--- config.mk ---
export PLATFORM = ihp-sg13g2
export DESIGN_NAME = coef_ram_loader
export DESIGN_NICKNAME = d
export VERILOG_FILES = /design/src/rtl/coef_pkg.sv /design/src/rtl/coef_ram_core.sv /design/src/rtl/coef_ram_loader.sv
export SDC_FILE = /design/constraint.sdc
export NUM_CORES = 1
export LEC_CHECK = 0
export BUFFER_PORTS_ARGS = -buffer_cell sg13g2_buf_2
export CORE_MARGIN = 20
export CORE_UTILIZATION = 59
export DETAILED_ROUTE_END_ITERATION = 7
export PLACE_DENSITY = 0.86
export SLEW_MARGIN = 20
export SYNTH_ARGS = -nofsm -noshare
export SYNTH_HDL_FRONTEND = slang
export SYNTH_HIERARCHICAL = 1
export SYNTH_SLANG_ARGS = --single-unit
--- constraint.sdc ---
create_clock -name clk -period 1.85 [get_ports clk]
set_clock_uncertainty 0.1 [all_clocks]
set_input_delay 0.37 -clock clk [delete_from_list [all_inputs] [get_ports clk]]
set_output_delay 0.37 -clock clk [all_outputs]
set_load 0.1 [all_outputs]
--- src/rtl/coef_pkg.sv ---
// Shared constants and FSM encoding for the writable coefficient table.
package coef_pkg;
    localparam int DATA_W = 64;
    localparam int ADDR_W = 3;
    localparam int DEPTH  = 8;

    // Encoding 2'd3 is illegal; the loader maps it back to ST_IDLE.
    typedef enum logic [1:0] {
        ST_IDLE = 2'd0,
        ST_LOAD = 2'd1,
        ST_DONE = 2'd2
    } state_e;
endpackage

--- src/rtl/coef_ram_core.sv ---
// DEPTH x DATA_W table with one write port and two registered read ports.
module coef_ram_core #(
    parameter int DATA_W = 64,
    parameter int ADDR_W = 3,
    parameter int DEPTH  = 8
) (
    input  logic              clk,
    input  logic              rst,
    input  logic              we,
    input  logic [ADDR_W-1:0] waddr,
    input  logic [DATA_W-1:0] wdata,
    input  logic [ADDR_W-1:0] raddr1,
    input  logic [ADDR_W-1:0] raddr2,
    output logic [DATA_W-1:0] rdata1,
    output logic [DATA_W-1:0] rdata2
);
    logic [DATA_W-1:0] mem_r [DEPTH];
    logic [DATA_W-1:0] rdata1_r;
    logic [DATA_W-1:0] rdata2_r;

    // Table write port; contents deliberately survive reset.
    always_ff @(posedge clk) begin
        if (we) begin
            mem_r[waddr] <= wdata;
        end
    end

    // Registered reads see the pre-write word when addresses collide.
    always_ff @(posedge clk) begin
        if (rst) begin
            rdata1_r <= {DATA_W{1'b0}};
            rdata2_r <= {DATA_W{1'b0}};
        end else begin
            rdata1_r <= mem_r[raddr1];
            rdata2_r <= mem_r[raddr2];
        end
    end

    assign rdata1 = rdata1_r;
    assign rdata2 = rdata2_r;
endmodule

--- src/rtl/coef_ram_loader.sv ---
// Loads DEPTH words from a valid/ready stream into the coefficient table and serves two read ports.
module coef_ram_loader #(
    parameter int DATA_W = coef_pkg::DATA_W,
    parameter int ADDR_W = coef_pkg::ADDR_W,
    parameter int DEPTH  = coef_pkg::DEPTH
) (
    input  logic              clk,
    input  logic              rst,
    input  logic              start,
    input  logic              wr_valid,
    input  logic [DATA_W-1:0] wr_data,
    output logic              wr_ready,
    output logic              busy,
    output logic              done,
    output logic              loaded,
    input  logic [ADDR_W-1:0] addr1,
    input  logic [ADDR_W-1:0] addr2,
    output logic [DATA_W-1:0] dout1,
    output logic [DATA_W-1:0] dout2
);
    import coef_pkg::*;

    state_e            state_r;
    logic [ADDR_W-1:0] wr_ptr_r;
    logic              wr_ready_r;
    logic              busy_r;
    logic              done_r;
    logic              loaded_r;
    logic              handshake_s;
    logic              last_s;

    assign handshake_s = wr_ready_r & wr_valid;
    assign last_s      = (wr_ptr_r == ADDR_W'(DEPTH - 1));

    // Load sequencer; status flags are registered alongside the state.
    always_ff @(posedge clk) begin
        if (rst) begin
            state_r    <= ST_IDLE;
            wr_ptr_r   <= {ADDR_W{1'b0}};
            wr_ready_r <= 1'b0;
            busy_r     <= 1'b0;
            done_r     <= 1'b0;
            loaded_r   <= 1'b0;
        end else begin
            case (state_r)
                ST_IDLE: begin
                    done_r <= 1'b0;
                    if (start) begin
                        state_r    <= ST_LOAD;
                        wr_ptr_r   <= {ADDR_W{1'b0}};
                        loaded_r   <= 1'b0;
                        wr_ready_r <= 1'b1;
                        busy_r     <= 1'b1;
                    end
                end
                ST_LOAD: begin
                    if (handshake_s) begin
                        if (last_s) begin
                            state_r    <= ST_DONE;
                            wr_ptr_r   <= {ADDR_W{1'b0}};
                            wr_ready_r <= 1'b0;
                            done_r     <= 1'b1;
                        end else begin
                            wr_ptr_r <= wr_ptr_r + ADDR_W'(1);
                        end
                    end
                end
                ST_DONE: begin
                    state_r  <= ST_IDLE;
                    done_r   <= 1'b0;
                    busy_r   <= 1'b0;
                    loaded_r <= 1'b1;
                end
                default: begin
                    state_r    <= ST_IDLE;
                    wr_ptr_r   <= {ADDR_W{1'b0}};
                    wr_ready_r <= 1'b0;
                    busy_r     <= 1'b0;
                    done_r     <= 1'b0;
                end
            endcase
        end
    end

    coef_ram_core #(
        .DATA_W (DATA_W),
        .ADDR_W (ADDR_W),
        .DEPTH  (DEPTH)
    ) u_core (
        .clk    (clk),
        .rst    (rst),
        .we     (handshake_s),
        .waddr  (wr_ptr_r),
        .wdata  (wr_data),
        .raddr1 (addr1),
        .raddr2 (addr2),
        .rdata1 (dout1),
        .rdata2 (dout2)
    );

    assign wr_ready = wr_ready_r;
    assign busy     = busy_r;
    assign done     = done_r;
    assign loaded   = loaded_r;
endmodule

==> qor_table.md, run 1 <==
| Metric | Reported |
|:---|:---|
| Status | complete, but fails checks |
| Violations in the final reports | fanout limit |
| Flip-flop cell with the highest count after synthesis | sg13g2_dfrbpq_1 |
| Weighted congestion reported at the end of routability-driven placement | 0.5288 |
| Most frequent cells after synthesis | sg13g2_dfrbpq_1 (649), sg13g2_mux2_1 (508), sg13g2_mux4_1 (256), sg13g2_nand2b_1 (134), sg13g2_a21oi_1 (132) |
| Crit path setup slack, layout | 0.3129 ns |
| Peak supply drop | 9.496 mV |
| Die outline height | 356.7 um |
| Top-area cell type share of the netlist area | 0.5373 |
| Total global routing track utilization | 0.1105 |
| Number of fillers in the final layout | 3875 |
| Detail Route Antenna Nets | 0 |
| Transition at the pin with the smallest max-transition slack | 0.4244 ns |
| Number of vias after detailed routing | 19180 |
| Layout Cell Area excl Fill | 69240 um2 |
| Width of the die | 356.7 um |
| Metal4 wire len | 3.345 mm |
| Worst hold slack across all endpoints | 0.1662 ns |
| Total number of H-tree levels | 4 |
| Synth cell types | 27 |
| Effective utilization at floorplan | 0.5963 |
| Count of cells along the worst hold path | 3 |
| Layout-stage area growth over the synthesis result | 17.01% |
| I/O pin total | 206 |
| Slowest stage cell, crit path | sg13g2_dfrbpq_1 |
| Critical Path, Cell by Cell | nand2_1, inv_1, nand2b_2, nor2_2, buf_4, buf_1, mux2_1 |
| Total negative slack | 0 ns |
| Classification of the worst setup path | register to register |
| Worst EP arrival | 1.66 ns |
| Worst slack, placed | 0.1296 ns |
| Main area contributors after synthesis | sg13g2_dfrbpq_1 (54%), sg13g2_mux4_1 (16%), sg13g2_mux2_1 (16%) |
| Final period utilization | 0.8309 |
| Clock-pin transition on the worst setup and hold timing paths | 0.02 ns |
| Minimum period implied by the final worst setup slack | 1.537 ns |
| Netlist area before placement | 59180 um2 |
| Clock network fraction of total power | 0.366 |
| Share of the yosys chip area belonging to registers | 0.5373 |
| HPWL Detailed | 80.47 mm |
| Highest fanout seen on the critical path | 6 |
| Wire length per cell after detailed routing | 35.16 um |
| Core Area | 99240 um2 |
| Total wire length after detailed routing | 108.9 mm |
| Number of gates resized after cts | 0 |
| FMAX | 650.6 MHz |
| Total of flip-flops plus latches after synthesis | 649 |
| Synth Area per Inst | 28.38 um2 |
| Cell family contributing the most delay on the critical path | buffers and inverters |
| Via count of the first global-routing pass | 20850 |
| Switch Pwr | 5919 uW |
| Register area | 31790 um2 |
| Number of buffer and inverter instances along the worst setup path | 3 |
| Total area of multi-input combinational cells | 22800 um2 |
| Max-fanout violation count | 1 |
| Share of cells above drive strength 1 | 0.1518 |
| Count of final hold-check violations | 0 |
| Gate power share | 0.072 |
| ANT cells | 0 |
| Top cell type by total area after synthesis | sg13g2_dfrbpq_1 |
| Reg power frac | 0.562 |
| Max-cap check violation count | 0 |
| Final-stage net count | 3157 |
| Worst setup SP type | register |
| CP Data Required Time | 1.97 ns |
| Largest net degree at the start of global routing | 17 |
| Max Root-Sink Buffers | 3 |
| Unrepaired setup endpoints after global routing | no |
| Pwr dens | 522.1 nW/um2 |
| Total overflow reported by the global router | 0 |
| Initial detailed-routing violation count | 978 |
| P_leak | 2.427 uW |
| Headroom to the max-slew limit | 0.8307 |
| Inst Count DP | 2982 |
| Number of cells in the finished layout apart from fillers | 3097 |
| Syn. warnings | 4 |
| Rows | 83 |
| Mapped Cells | 2085 |
| Metal2 wire length | 56.61 mm |
| Number of design rule violations left after detail routing | 0 |
| TritonCTS clock tree | done |
| Count of input and output buffers | 205 |
| Crit path depth | 7 |
| Number of sinks driven by the clock tree | 649 |
| First-pass GRT wire length | 163.3 mm |
| Top-count cell post-synth | sg13g2_dfrbpq_1 |
| Initial antenna violation count | 0 |
| Routed vias/inst | 6.194 |
| Buffer count from post-CTS setup fixing | 0 |
| Max Slew Vio Count | 0 |
| Placement Cell Area | 64070 um2 |
| Number of cells traversed by the worst register-to-register path | 7 |
| Routed wire length on Metal3 | 48.92 mm |
| Internal portion of total power | 30230 uW |
| Clock latency at the later pin of the worst-skew pair | 0.34 ns |
| Die area | 127200 um2 |
| CTS Hold Bufs | 0 |
| Worst min path class | input pin to register |
| TritonCTS Buffers | 99 |
| Final-report setup violation count | 0 |
| DR pass1 iterations | 5 |
| Crit path capture type | register |
| Root buffer selected by CTS | sg13g2_buf_16 |
| Proportion of total power due to net switching | 0.1637 |
| Maximum single-stage delay on the critical path | 0.24 ns |
| Well tap count | 0 |
-- path summary, 6_finish.rpt --
| check | start | endpoint | slack, ns |
|---|---|---|---|
| hold reg to reg | done$_SDFFE_PP0P_ | done$_SDFFE_PP0P_ | 0.20 |
| setup reg to reg | wr_ready$_SDFFE_PP0P_ | u_core/mem_r[2][62]$_DFFE_PP_ | 0.31 |
| hold / removal | start | state_r[0]$_SDFFE_PP0P_ | 0.17 |
| setup / recovery | wr_ready$_SDFFE_PP0P_ | u_core/mem_r[2][62]$_DFFE_PP_ | 0.31 |
-- logic make-up after synthesis --
group	after synthesis	share of synthesized area
other	2	0.0002453
AOI/OAI and AO/OA	136	0.02097
buffers and inverters	231	0.07727
DFF	649	0.5373
and+or+nand+nor	299	0.04231
muxes	768	0.3219
-- stage by stage --
| stage | utilization | total power (uW) |
|---|---|---|
| after floorplan | - | 22530 |
| final | 0.6977 | 36150 |
| after CTS | 0.6977 | 36190 |
| after global routing | 0.6977 | 36930 |
| after detailed placement | 0.6456 | 23030 |
| after global placement | 0.6456 | 22920 |
-- area by class of cell --
| cell class | instances | share of cell area |
|---|---|---|
| Multi-Input combinational cell | 1203 | 0.3292 |
| Tie cell | 649 | 0.06802 |
| Clock inverter | 1 | 0.00007861 |
| Timing Repair Buffer | 475 | 0.06839 |
| Sequential cell | 649 | 0.4591 |
| Clock buffer | 114 | 0.07468 |
| Inverter | 6 | 0.0004716 |
-- cell usage in the layout (no fill, tap or decap), drive strengths merged --
cell type / Yosys / routed
a21oi: 132 / 132
nand2b: 136 / 136
mux4: 256 / 256
nor2: 10 / 10
nand2: 132 / 132
nand3: 8 / 8
a22oi: 1 / 1
inv: 6 / 7
buf: 225 / 589
o21ai: 2 / 2
nor3: 2 / 2
tiehi: 2 / 649
mux2: 512 / 512
nand4: 1 / 1
nor2b: 6 / 6
dfrbpq: 649 / 649
or4: 2 / 2
or2: 2 / 2
a221oi: 1 / 1
-- layer usage --
layer / track usage / part of all wire
Metal3: 0.1790 / 0.45
Metal5: 0 / 0.00033
Metal4: 0.003774 / 0.031
Metal2: 0.2684 / 0.52
-- power groups by stage --
| stage | Sequential [uW] | Clock [uW] | Combinational [uW] |
|---|---|---|---|
| 2_1_floorplan | 20700 | 0 | 1860 |
| 3_3_place_gp | 20400 | 0 | 2510 |
| 3_5_place_dp | 20500 | 0 | 2560 |
| 4_1_cts | 20300 | 13300 | 2580 |
| 5_1_grt | 20400 | 13800 | 2760 |
| 6_report | 20300 | 13200 | 2610 |
-- registers in the layout, indices dropped and copies added, names as in the netlist --
signal / flops
u_core/mem_r: 512
wr_ptr_r: 3
state_r: 2
u_core/rdata2: 64
u_core/rdata1: 64
loaded: 1
busy: 1
wr_ready: 1
done: 1
-- worst min-delay path: stages --
cell	delay [ns]
sg13g2_buf_2	0.07
sg13g2_o21ai_1	0.10
sg13g2_nor2_1	0.03
Power figures use the tool's default switching activity.
==> run 2: changes to the inputs <==
--- a/config.mk
+++ b/config.mk
@@ -5,11 +5,12 @@
 export SDC_FILE = /design/constraint.sdc
 export NUM_CORES = 1
 export LEC_CHECK = 0
+export ABC_AREA = 1
 export BUFFER_PORTS_ARGS = -buffer_cell sg13g2_buf_2
 export CORE_MARGIN = 20
 export CORE_UTILIZATION = 59
 export DETAILED_ROUTE_END_ITERATION = 7
-export PLACE_DENSITY = 0.86
+export PLACE_DENSITY = 0.84
 export SLEW_MARGIN = 20
 export SYNTH_ARGS = -nofsm -noshare
 export SYNTH_HDL_FRONTEND = slang
==> constraint.sdc (replaced) <==
create_clock -name clk -period 1.5 [get_ports clk]
set_clock_uncertainty 0.1 [all_clocks]
set_input_delay 0.3 -clock clk [delete_from_list [all_inputs] [get_ports clk]]
set_output_delay 0.3 -clock clk [all_outputs]
set_load 0.1 [all_outputs]
==> qor_table.md, run 2 <==
| Metric | Reported | Change |
|:---|:---|:---|
| Most common cell after layout, fill and taps aside | sg13g2_nand2_1 |  |
| Peak supply drop | 22.47 mV | was 9.496 mV |
| Layout Cell Area excl Fill | 82730 um2 | was 69240 um2 |
| Netlist area before placement | 72120 um2 | was 59180 um2 |
| Worst slack, placed | -0.1126 ns | was 0.1296 ns |
| Die area | 151800 um2 | was 127200 um2 |
| Critical path's most frequent cell | sg13g2_buf_8 |  |
| Status | complete, but fails checks | unchanged |
| Biggest register | u_core/mem_r | unchanged |
| Violations in the final reports | fanout limit | unchanged |
| Top-area cell type share of the netlist area | 0.4408 | was 0.5373 |
| Via count of the first global-routing pass | 33560 | was 20850 |
| Top cell type by total area after synthesis | sg13g2_dfrbpq_1 | unchanged |
| Final period utilization | 0.9680 |  |
| Synth Area per Inst | 15.15 um2 | was 28.38 um2 |
| CP Data Required Time | 1.62 ns | was 1.97 ns |
| Crit path setup slack, layout | 0.04797 ns | was 0.3129 ns |
| Slowest stage cell, crit path | sg13g2_dlygate4sd3_1 | was sg13g2_dfrbpq_1 |
| Number of fillers in the final layout | 5574 | was 3875 |
| Core Area | 120200 um2 | was 99240 um2 |
| Rows | 91 | was 83 |
| Total overflow reported by the global router | 0 | unchanged |
| Weighted congestion reported at the end of routability-driven placement | 0.5284 | was 0.5288 |
| ANT cells | 0 | unchanged |
| Share of the yosys chip area belonging to registers | 0.4408 | was 0.5373 |
| Placement Cell Area | 76700 um2 | was 64070 um2 |
| Worst EP arrival | 1.57 ns | was 1.66 ns |
| Pwr dens | 569.5 nW/um2 | was 522.1 nW/um2 |
| Overall power after layout | 47110 uW | was 36150 uW |
| Flip-flop cell with the highest count after synthesis | sg13g2_dfrbpq_1 | unchanged |
| Unrepaired setup endpoints after global routing | no | unchanged |
| Max Slew Vio Count | 0 | unchanged |
| Initial antenna violation count | 0 | unchanged |
| Headroom to the max-slew limit | 0.8958 | was 0.8307 |
| TritonCTS clock tree | done | unchanged |
| Final-stage net count | 6116 | was 3157 |
| Total of flip-flops plus latches after synthesis | 649 | unchanged |
| Max Root-Sink Buffers | 3 | unchanged |
| Inst Count DP | 5889 | was 2982 |
| Total wire length after detailed routing | 154.2 mm | was 108.9 mm |
| Final-report setup violation count | 0 | unchanged |
| Root buffer selected by CTS | sg13g2_buf_16 | unchanged |
| Top-count cell post-synth | sg13g2_nand2_1 | was sg13g2_dfrbpq_1 |
| Routed vias/inst | 5.675 | was 6.194 |
| Minimum period implied by the final worst setup slack | 1.452 ns |  |
| Wire length per cell after detailed routing | 25.45 um | was 35.16 um |
| TritonCTS Buffers | 99 | unchanged |
| Metal4 wire len | 11.48 mm | was 3.345 mm |
| Initial detailed-routing violation count | 2726 | was 978 |
| Count of final hold-check violations | 0 | unchanged |
| Routed wire length on Metal3 | 64.60 mm | was 48.92 mm |
| Max FFs per register | 512 | unchanged |
| DR pass1 iterations | 7 | was 5 |
| Count of input and output buffers | 205 | unchanged |
| I/O pin total | 206 | unchanged |
| Main area contributors after synthesis | sg13g2_dfrbpq_1 (44%), sg13g2_nand2_1 (14%), sg13g2_nand3_1 (8.1%) | was sg13g2_dfrbpq_1 (54%), sg13g2_mux4_1 (16%), sg13g2_mux2_1 (16%) |
| P_leak | 2.941 uW | was 2.427 uW |
| FMAX | 688.7 MHz |  |
| Clock latency at the later pin of the worst-skew pair | 0.34 ns | about the same |
| Mapped Cells | 4761 | was 2085 |
| Maximum single-stage delay on the critical path | 0.36 ns | was 0.24 ns |
| Share of cells above drive strength 1 | 0.2005 | was 0.1518 |
| Width of the die | 389.6 um | was 356.7 um |
| Clock-pin transition on the worst setup and hold timing paths | 0.02 ns | about the same |
| Synth cell types | 23 | was 27 |
| Total global routing track utilization | 0.1292 | was 0.1105 |
| Buffer count from post-CTS setup fixing | 0 | unchanged |
| Number of sinks driven by the clock tree | 649 | unchanged |
| Transition at the pin with the smallest max-transition slack | 0.2612 ns | was 0.4244 ns |
| Number of cells in the finished layout apart from fillers | 6056 | was 3097 |
| Highest fanout seen on the critical path | 8 | was 6 |
| Classification of the worst setup path | input pin to register | was register to register |
| Total number of H-tree levels | 4 | unchanged |
| Worst min path class | input pin to register | unchanged |
| Syn. warnings | 4 | unchanged |
| Effective utilization at floorplan | 0.6000 | was 0.5963 |
| Detail Route Antenna Nets | 0 | unchanged |
| Final core utilization | 0.6883 | was 0.6977 |
| Commonest cells after routing, fill and taps aside | sg13g2_nand2_1 (1396), sg13g2_dfrbpq_1 (649), sg13g2_tiehi (649) | was sg13g2_dfrbpq_1 (649), sg13g2_tiehi (649), sg13g2_mux2_1 (508) |
| Well tap count | 0 | unchanged |
| Layout-stage area growth over the synthesis result | 14.71% | was 17.01% |
| Die outline height | 389.6 um | was 356.7 um |
| Max-cap check violation count | 0 | unchanged |
| Max-fanout violation count | 1 | unchanged |
| Largest net degree at the start of global routing | 17 | unchanged |
| Number of vias after detailed routing | 34370 | was 19180 |
| Critical Path, Cell by Cell | dlygate4sd3_1, buf_2, inv_1, buf_8, buf_8, buf_8, buf_1, buf_8, nand2_2, nor2b_2 | was nand2_1, inv_1, nand2b_2, nor2_2, buf_4, buf_1, mux2_1 |
| Worst setup SP type | input pin | was register |
| Number of design rule violations left after detail routing | 0 | unchanged |
| HPWL Detailed | 117.3 mm | was 80.47 mm |
| Most frequent cells after synthesis | sg13g2_nand2_1 (1396), sg13g2_dfrbpq_1 (649), sg13g2_nand3_1 (645), sg13g2_inv_1 (521), sg13g2_o21ai_1 (513) | was sg13g2_dfrbpq_1 (649), sg13g2_mux2_1 (508), sg13g2_mux4_1 (256), sg13g2_nand2b_1 (134), sg13g2_a21oi_1 (132) |
| First-pass GRT wire length | 235.1 mm | was 163.3 mm |
| Crit path capture type | register | unchanged |
| Metal2 wire length | 77.72 mm | was 56.61 mm |
run 2: what timing repair did:
action                                  CTS  global route
endpoints found under the setup margin    0            10
gates resized for setup                   0             2
hold endpoints to repair                 53             0
hold buffers                             52             0
run 2: path summary, 6_finish.rpt:
| check | start | end | slack (ns) | cells after the start |
|---|---|---|---|---|
| worst min register to register | u_core/mem_r[2][43]$_DFFE_PP_ | u_core/mem_r[2][43]$_DFFE_PP_ | 0.19 | 2 |
| worst max register to register | wr_ready$_SDFFE_PP0P_ | u_core/mem_r[6][42]$_DFFE_PP_ | 0.14 | 8 |
| worst max-delay path | rst | u_core/rdata1[48]$_SDFF_PP0_ | 0.05 | 10 |
| worst min-delay path | wr_data[63] | u_core/mem_r[7][63]$_DFFE_PP_ | 0.06 | 3 |
run 2: worst max-delay path: cells and delay by family:
kind          cells  cell delay, ns
simple gates      2            0.12
buf+inv           8            1.16
run 2: stage by stage:
stage	hold slack, ns	setup TNS (ns)
2_1_floorplan	0.1661	0
3_3_place_gp	0.1759	-0.01775
3_5_place_dp	0.1803	-1.765
4_1_cts	0.003141	0
5_1_grt	0.008035	0
6_report	0.06035	0
run 2: layout make-up:
class / instances / area (um2) / share of cell area
Clock inverter: 1 / 5.443 / 0.00006579
Inverter: 527 / 2928 / 0.03540
Clock buffer: 114 / 5171 / 0.06250
Tie cell: 649 / 4710 / 0.05693
Sequential cell: 649 / 31790 / 0.3843
Multi-Input combinational cell: 3255 / 28260 / 0.3416
Timing Repair Buffer: 861 / 9865 / 0.1192
run 2: cells by family (layout without fill, tap and decap cells):
group	after synthesis	in the layout	share of synthesized area
other	2	649	0.0002013
AOI/OAI and AO/OA	519	519	0.06536
and+or+nand+nor	2736	2736	0.3265
buffers and inverters	855	1503	0.1671
DFF	649	649	0.4408
run 2: report_power, final:
part	switching [uW]	internal, uW
Clock	5400	11000
Combinational	3540	1910
Sequential	478	24800
run 2: layer usage:
layer   vias to the layer above  global-route usage  share of wire
Metal1                    17310                   -              -
Metal2                    15350              0.3227           0.50
Metal3                     1673              0.1970           0.42
Metal4                       38            0.009769          0.074
Metal5                        -           0.0004888         0.0023
==> run 3: changes to the inputs <==
--- a/config.mk
+++ b/config.mk
@@ -10,9 +10,8 @@
 export CORE_MARGIN = 20
 export CORE_UTILIZATION = 59
 export DETAILED_ROUTE_END_ITERATION = 7
-export PLACE_DENSITY = 0.84
+export PLACE_DENSITY = 0.85
 export SLEW_MARGIN = 20
 export SYNTH_ARGS = -nofsm -noshare
 export SYNTH_HDL_FRONTEND = slang
-export SYNTH_HIERARCHICAL = 1
 export SYNTH_SLANG_ARGS = --single-unit
==> qor_table.md, run 3 <==
| Metric | Reported | Change |
|:---|:---|:---|
| Routed vias/inst | 5.884 | was 5.675 |
| Count of final hold-check violations | 0 | unchanged |
| Top cell type by total area after synthesis | sg13g2_dfrbpq_1 | unchanged |
| Total number of H-tree levels | 4 | unchanged |
| First-pass GRT wire length | 217.6 mm | was 235.1 mm |
| TritonCTS Buffers | 99 | unchanged |
| Initial antenna violation count | 0 | unchanged |
| ANT cells | 0 | unchanged |
| Clock-pin transition on the worst setup and hold timing paths | 0.03 ns | was 0.02 ns |
| Share of the yosys chip area belonging to registers | 0.4831 | was 0.4408 |
| Headroom to the max-slew limit | 0.8844 | was 0.8958 |
| P_leak | 2.532 uW | was 2.941 uW |
| Highest fanout seen on the critical path | 8 | unchanged |
| Width of the die | 374.0 um | was 389.6 um |
| Total wire length after detailed routing | 142.0 mm | was 154.2 mm |
| R2R Path Start | wr_ptr_r[2]$_SDFFE_PP0P_ | was wr_ready$_SDFFE_PP0P_ |
| Die outline height | 374.0 um | was 389.6 um |
| Crit path capture type | register | unchanged |
| Initial detailed-routing violation count | 2362 | was 2726 |
| Final-stage net count | 5619 | was 6116 |
| Number of cells in the finished layout apart from fillers | 5559 | was 6056 |
| Transition at the pin with the smallest max-transition slack | 0.2898 ns | was 0.2612 ns |
| Max Root-Sink Buffers | 3 | unchanged |
| Max Slew Vio Count | 0 | unchanged |
| Crit path setup slack, layout | 0.1442 ns | was 0.04797 ns |
| GR Layer Usage Metal3 | 0.1963 | was 0.1970 |
| Via count of the first global-routing pass | 31300 | was 33560 |
| Effective utilization at floorplan | 0.5999 | was 0.6000 |
| Unrepaired setup endpoints after global routing | no | unchanged |
| Worst hold path endpoint | busy$_SDFFE_PP0P_ | was u_core/mem_r[7][63]$_DFFE_PP_ |
| Count of cells along the worst hold path | 3 | unchanged |
| Worst min path class | input pin to register | unchanged |
| CP Data Required Time | 1.62 ns | about the same |
| Minimum period implied by the final worst setup slack | 1.356 ns | was 1.452 ns |
| Total global routing track utilization | 0.1300 | was 0.1292 |
| Mapped Cells | 4312 | was 4761 |
| Biggest register | u_core.mem_r | was u_core/mem_r |
| R2R Path End | u_core.mem_r[5][52]$_DFFE_PP_ | was u_core/mem_r[6][42]$_DFFE_PP_ |
| DR pass1 iterations | 5 | was 7 |
| Violations in the final reports | fanout limit | unchanged |
| GRT Max-Usage Layer | Metal2 | unchanged |
| Number of vias after detailed routing | 32710 | was 34370 |
| Worst-case register-to-register setup slack | 0.14 ns | about the same |
| Slowest stage cell, crit path | sg13g2_dfrbpq_1 | was sg13g2_dlygate4sd3_1 |
| Syn. warnings | 1 | was 4 |
| Max-cap check violation count | 0 | unchanged |
| Number of design rule violations left after detail routing | 0 | unchanged |
| Number of sinks driven by the clock tree | 649 | unchanged |
| Final-report setup violation count | 0 | unchanged |
| Critical Path, Cell by Cell | nor2b_2, nand2_2, buf_4, buf_4, buf_2, nand2_1, o21ai_1 | was dlygate4sd3_1, buf_2, inv_1, buf_8, buf_8, buf_8, buf_1, buf_8, nand2_2, nor2b_2 |
| Startpoint of the tightest hold check path | start | was wr_data[63] |
| Top-area cell type share of the netlist area | 0.4831 | was 0.4408 |
| Largest net degree at the start of global routing | 17 | unchanged |
| Total of flip-flops plus latches after synthesis | 649 | unchanged |
| Commonest cells after routing, fill and taps aside | sg13g2_nand2_1 (944), sg13g2_o21ai_1 (768), sg13g2_tiehi (649) | was sg13g2_nand2_1 (1396), sg13g2_dfrbpq_1 (649), sg13g2_tiehi (649) |
| Root buffer selected by CTS | sg13g2_buf_16 | unchanged |
| Die area | 139900 um2 | was 151800 um2 |
| Critical path's most frequent cell | sg13g2_buf_4 | was sg13g2_buf_8 |
| FMAX | 737.5 MHz | was 688.7 MHz |
| Share of cells above drive strength 1 | 0.1497 | was 0.2005 |
| TritonCTS clock tree | done | unchanged |
| Synth cell types | 21 | was 23 |
| Worst slack, placed | -0.03339 ns | was -0.1126 ns |
| Netlist area before placement | 65810 um2 | was 72120 um2 |
| Most common cell after layout, fill and taps aside | sg13g2_nand2_1 | unchanged |
| Metal2 Resource Use GR | 0.3289 | was 0.3227 |
| Weighted congestion reported at the end of routability-driven placement | 0.4943 | was 0.5284 |
| Number of buffer and inverter instances along the worst setup path | 3 | was 8 |
| Overall power after layout | 46020 uW | was 47110 uW |
| Max FFs per register | 512 | unchanged |
| Wire length per cell after detailed routing | 25.55 um | was 25.45 um |
| Most frequent cells after synthesis | sg13g2_nand2_1 (944), sg13g2_o21ai_1 (768), sg13g2_dfrbpq_1 (649), sg13g2_nand3_1 (517), sg13g2_inv_1 (455) | was sg13g2_nand2_1 (1396), sg13g2_dfrbpq_1 (649), sg13g2_nand3_1 (645), sg13g2_inv_1 (521), sg13g2_o21ai_1 (513) |
| Pwr dens | 596.1 nW/um2 | was 569.5 nW/um2 |
| Rows | 87 | was 91 |
| Detail Route Antenna Nets | 0 | unchanged |
| I/O pin total | 206 | unchanged |
| Core Area | 109700 um2 | was 120200 um2 |
| Main area contributors after synthesis | sg13g2_dfrbpq_1 (48%), sg13g2_o21ai_1 (11%), sg13g2_nand2_1 (10%) | was sg13g2_dfrbpq_1 (44%), sg13g2_nand2_1 (14%), sg13g2_nand3_1 (8.1%) |
| Top-count cell post-synth | sg13g2_nand2_1 | unchanged |
| Flip-flop cell with the highest count after synthesis | sg13g2_dfrbpq_1 | unchanged |
| Status | complete, but fails checks | unchanged |
| Layout-stage area growth over the synthesis result | 17.30% | was 14.71% |
| Peak supply drop | 13.26 mV | was 22.47 mV |
| Classification of the worst setup path | register to register | was input pin to register |
| Count of input and output buffers | 205 | unchanged |
| Worst EP arrival | 1.47 ns | was 1.57 ns |
| Clock latency at the later pin of the worst-skew pair | 0.34 ns | about the same |
| Worst setup SP type | register | was input pin |
| Synth Area per Inst | 15.26 um2 | was 15.15 um2 |
| Final period utilization | 0.9039 | was 0.9680 |
| Inst Count DP | 5442 | was 5889 |
| Total negative slack | 0 ns | unchanged |
| Register area | 31800 um2 | was 31790 um2 |
| Total overflow reported by the global router | 0 | unchanged |
| GRT Metal4 Usage | 0.008482 | was 0.009769 |
| Max-fanout violation count | 1 | unchanged |
| HPWL Detailed | 107.6 mm | was 117.3 mm |
| Cell family contributing the most delay on the critical path | buffers and inverters | unchanged |
| Well tap count | 0 | unchanged |
| Number of cells traversed by the worst register-to-register path | 7 | was 8 |
| Total area of multi-input combinational cells | 24750 um2 | was 28260 um2 |
| Maximum single-stage delay on the critical path | 0.31 ns | was 0.36 ns |
| Number of fillers in the final layout | 5138 | was 5574 |
## run 3: logic make-up after synthesis
logic type / count (synthesis) / share of synthesized area
XOR/XNOR: 1 / 0.0002205
other: 1 / 0.0001103
AO/OA/AOI/OAI: 1033 / 0.1424
buffers and inverters: 793 / 0.1407
flip-flops: 649 / 0.4831
AND/OR/NAND/NOR: 1835 / 0.2335
## run 3: worst max-delay path by stage
stage	start	endpoint	slack, ns	cells past startpoint
floorplan	wr_ready$_SDFFE_PP0P_	u_core.mem_r[0][0]$_DFFE_PP_	0.15	6
global placement	addr1[0]	u_core.rdata1[54]$_SDFF_PP0_	0.04	8
detailed placement	addr2[0]	u_core.rdata2[2]$_SDFF_PP0_	-0.03	9
CTS	wr_ptr_r[0]$_SDFFE_PP0P_	u_core.mem_r[1][53]$_DFFE_PP_	0.05	6
global route	wr_ptr_r[2]$_SDFFE_PP0P_	u_core.mem_r[1][49]$_DFFE_PP_	0.08	6
finish	wr_ptr_r[2]$_SDFFE_PP0P_	u_core.mem_r[5][52]$_DFFE_PP_	0.14	7
## run 3: worst reg2reg max path, stage delays in order, from the launching register on
cell	delay (ns)
sg13g2_dfrbpq_1	0.31
sg13g2_nor2b_2	0.20
sg13g2_nand2_2	0.09
sg13g2_buf_4	0.12
sg13g2_buf_4	0.13
sg13g2_buf_2	0.14
sg13g2_nand2_1	0.07
sg13g2_o21ai_1	0.07
## run 3: through the flow
step	utilization	hold slack [ns]	instance area, um2
after floorplan	-	0.1666	70520
after global placement	0.6561	0.1766	71980
after detailed placement	0.6562	0.1797	72000
after CTS	0.7036	0.01404	77190
after global routing	0.7037	0.02778	77200
final	0.7037	0.07436	77200
## run 3: timing repair
item	4_1_cts	5_1_grt
setup endpoints to repair	0	2
endpoints found under the hold margin	3	0
gates resized for setup	0	3
setup buffers	0	1
hold buffers	1	0
## run 3: final cells by class
type	count	share of cell area
multi-input cells	2869	0.3206
tie cells	649	0.06101
repair buffers	816	0.1067
flip-flops and latches	649	0.4119
clock inverters	1	0.00007051
inverters	461	0.03274
clock buffers	114	0.06698
## run 3: report_power, final
part / switching (uW) / total [uW] / internal (uW)
Sequential: 537 / 25400 / 24900
Clock: 5390 / 16400 / 11000
Combinational: 2850 / 4210 / 1360
## run 3: layer usage
layer / wire, um / vias up
Metal1: - / 16340
Metal2: 71180 / 14660
Metal5: 275 / -
Metal3: 59310 / 1675
Metal4: 11260 / 35
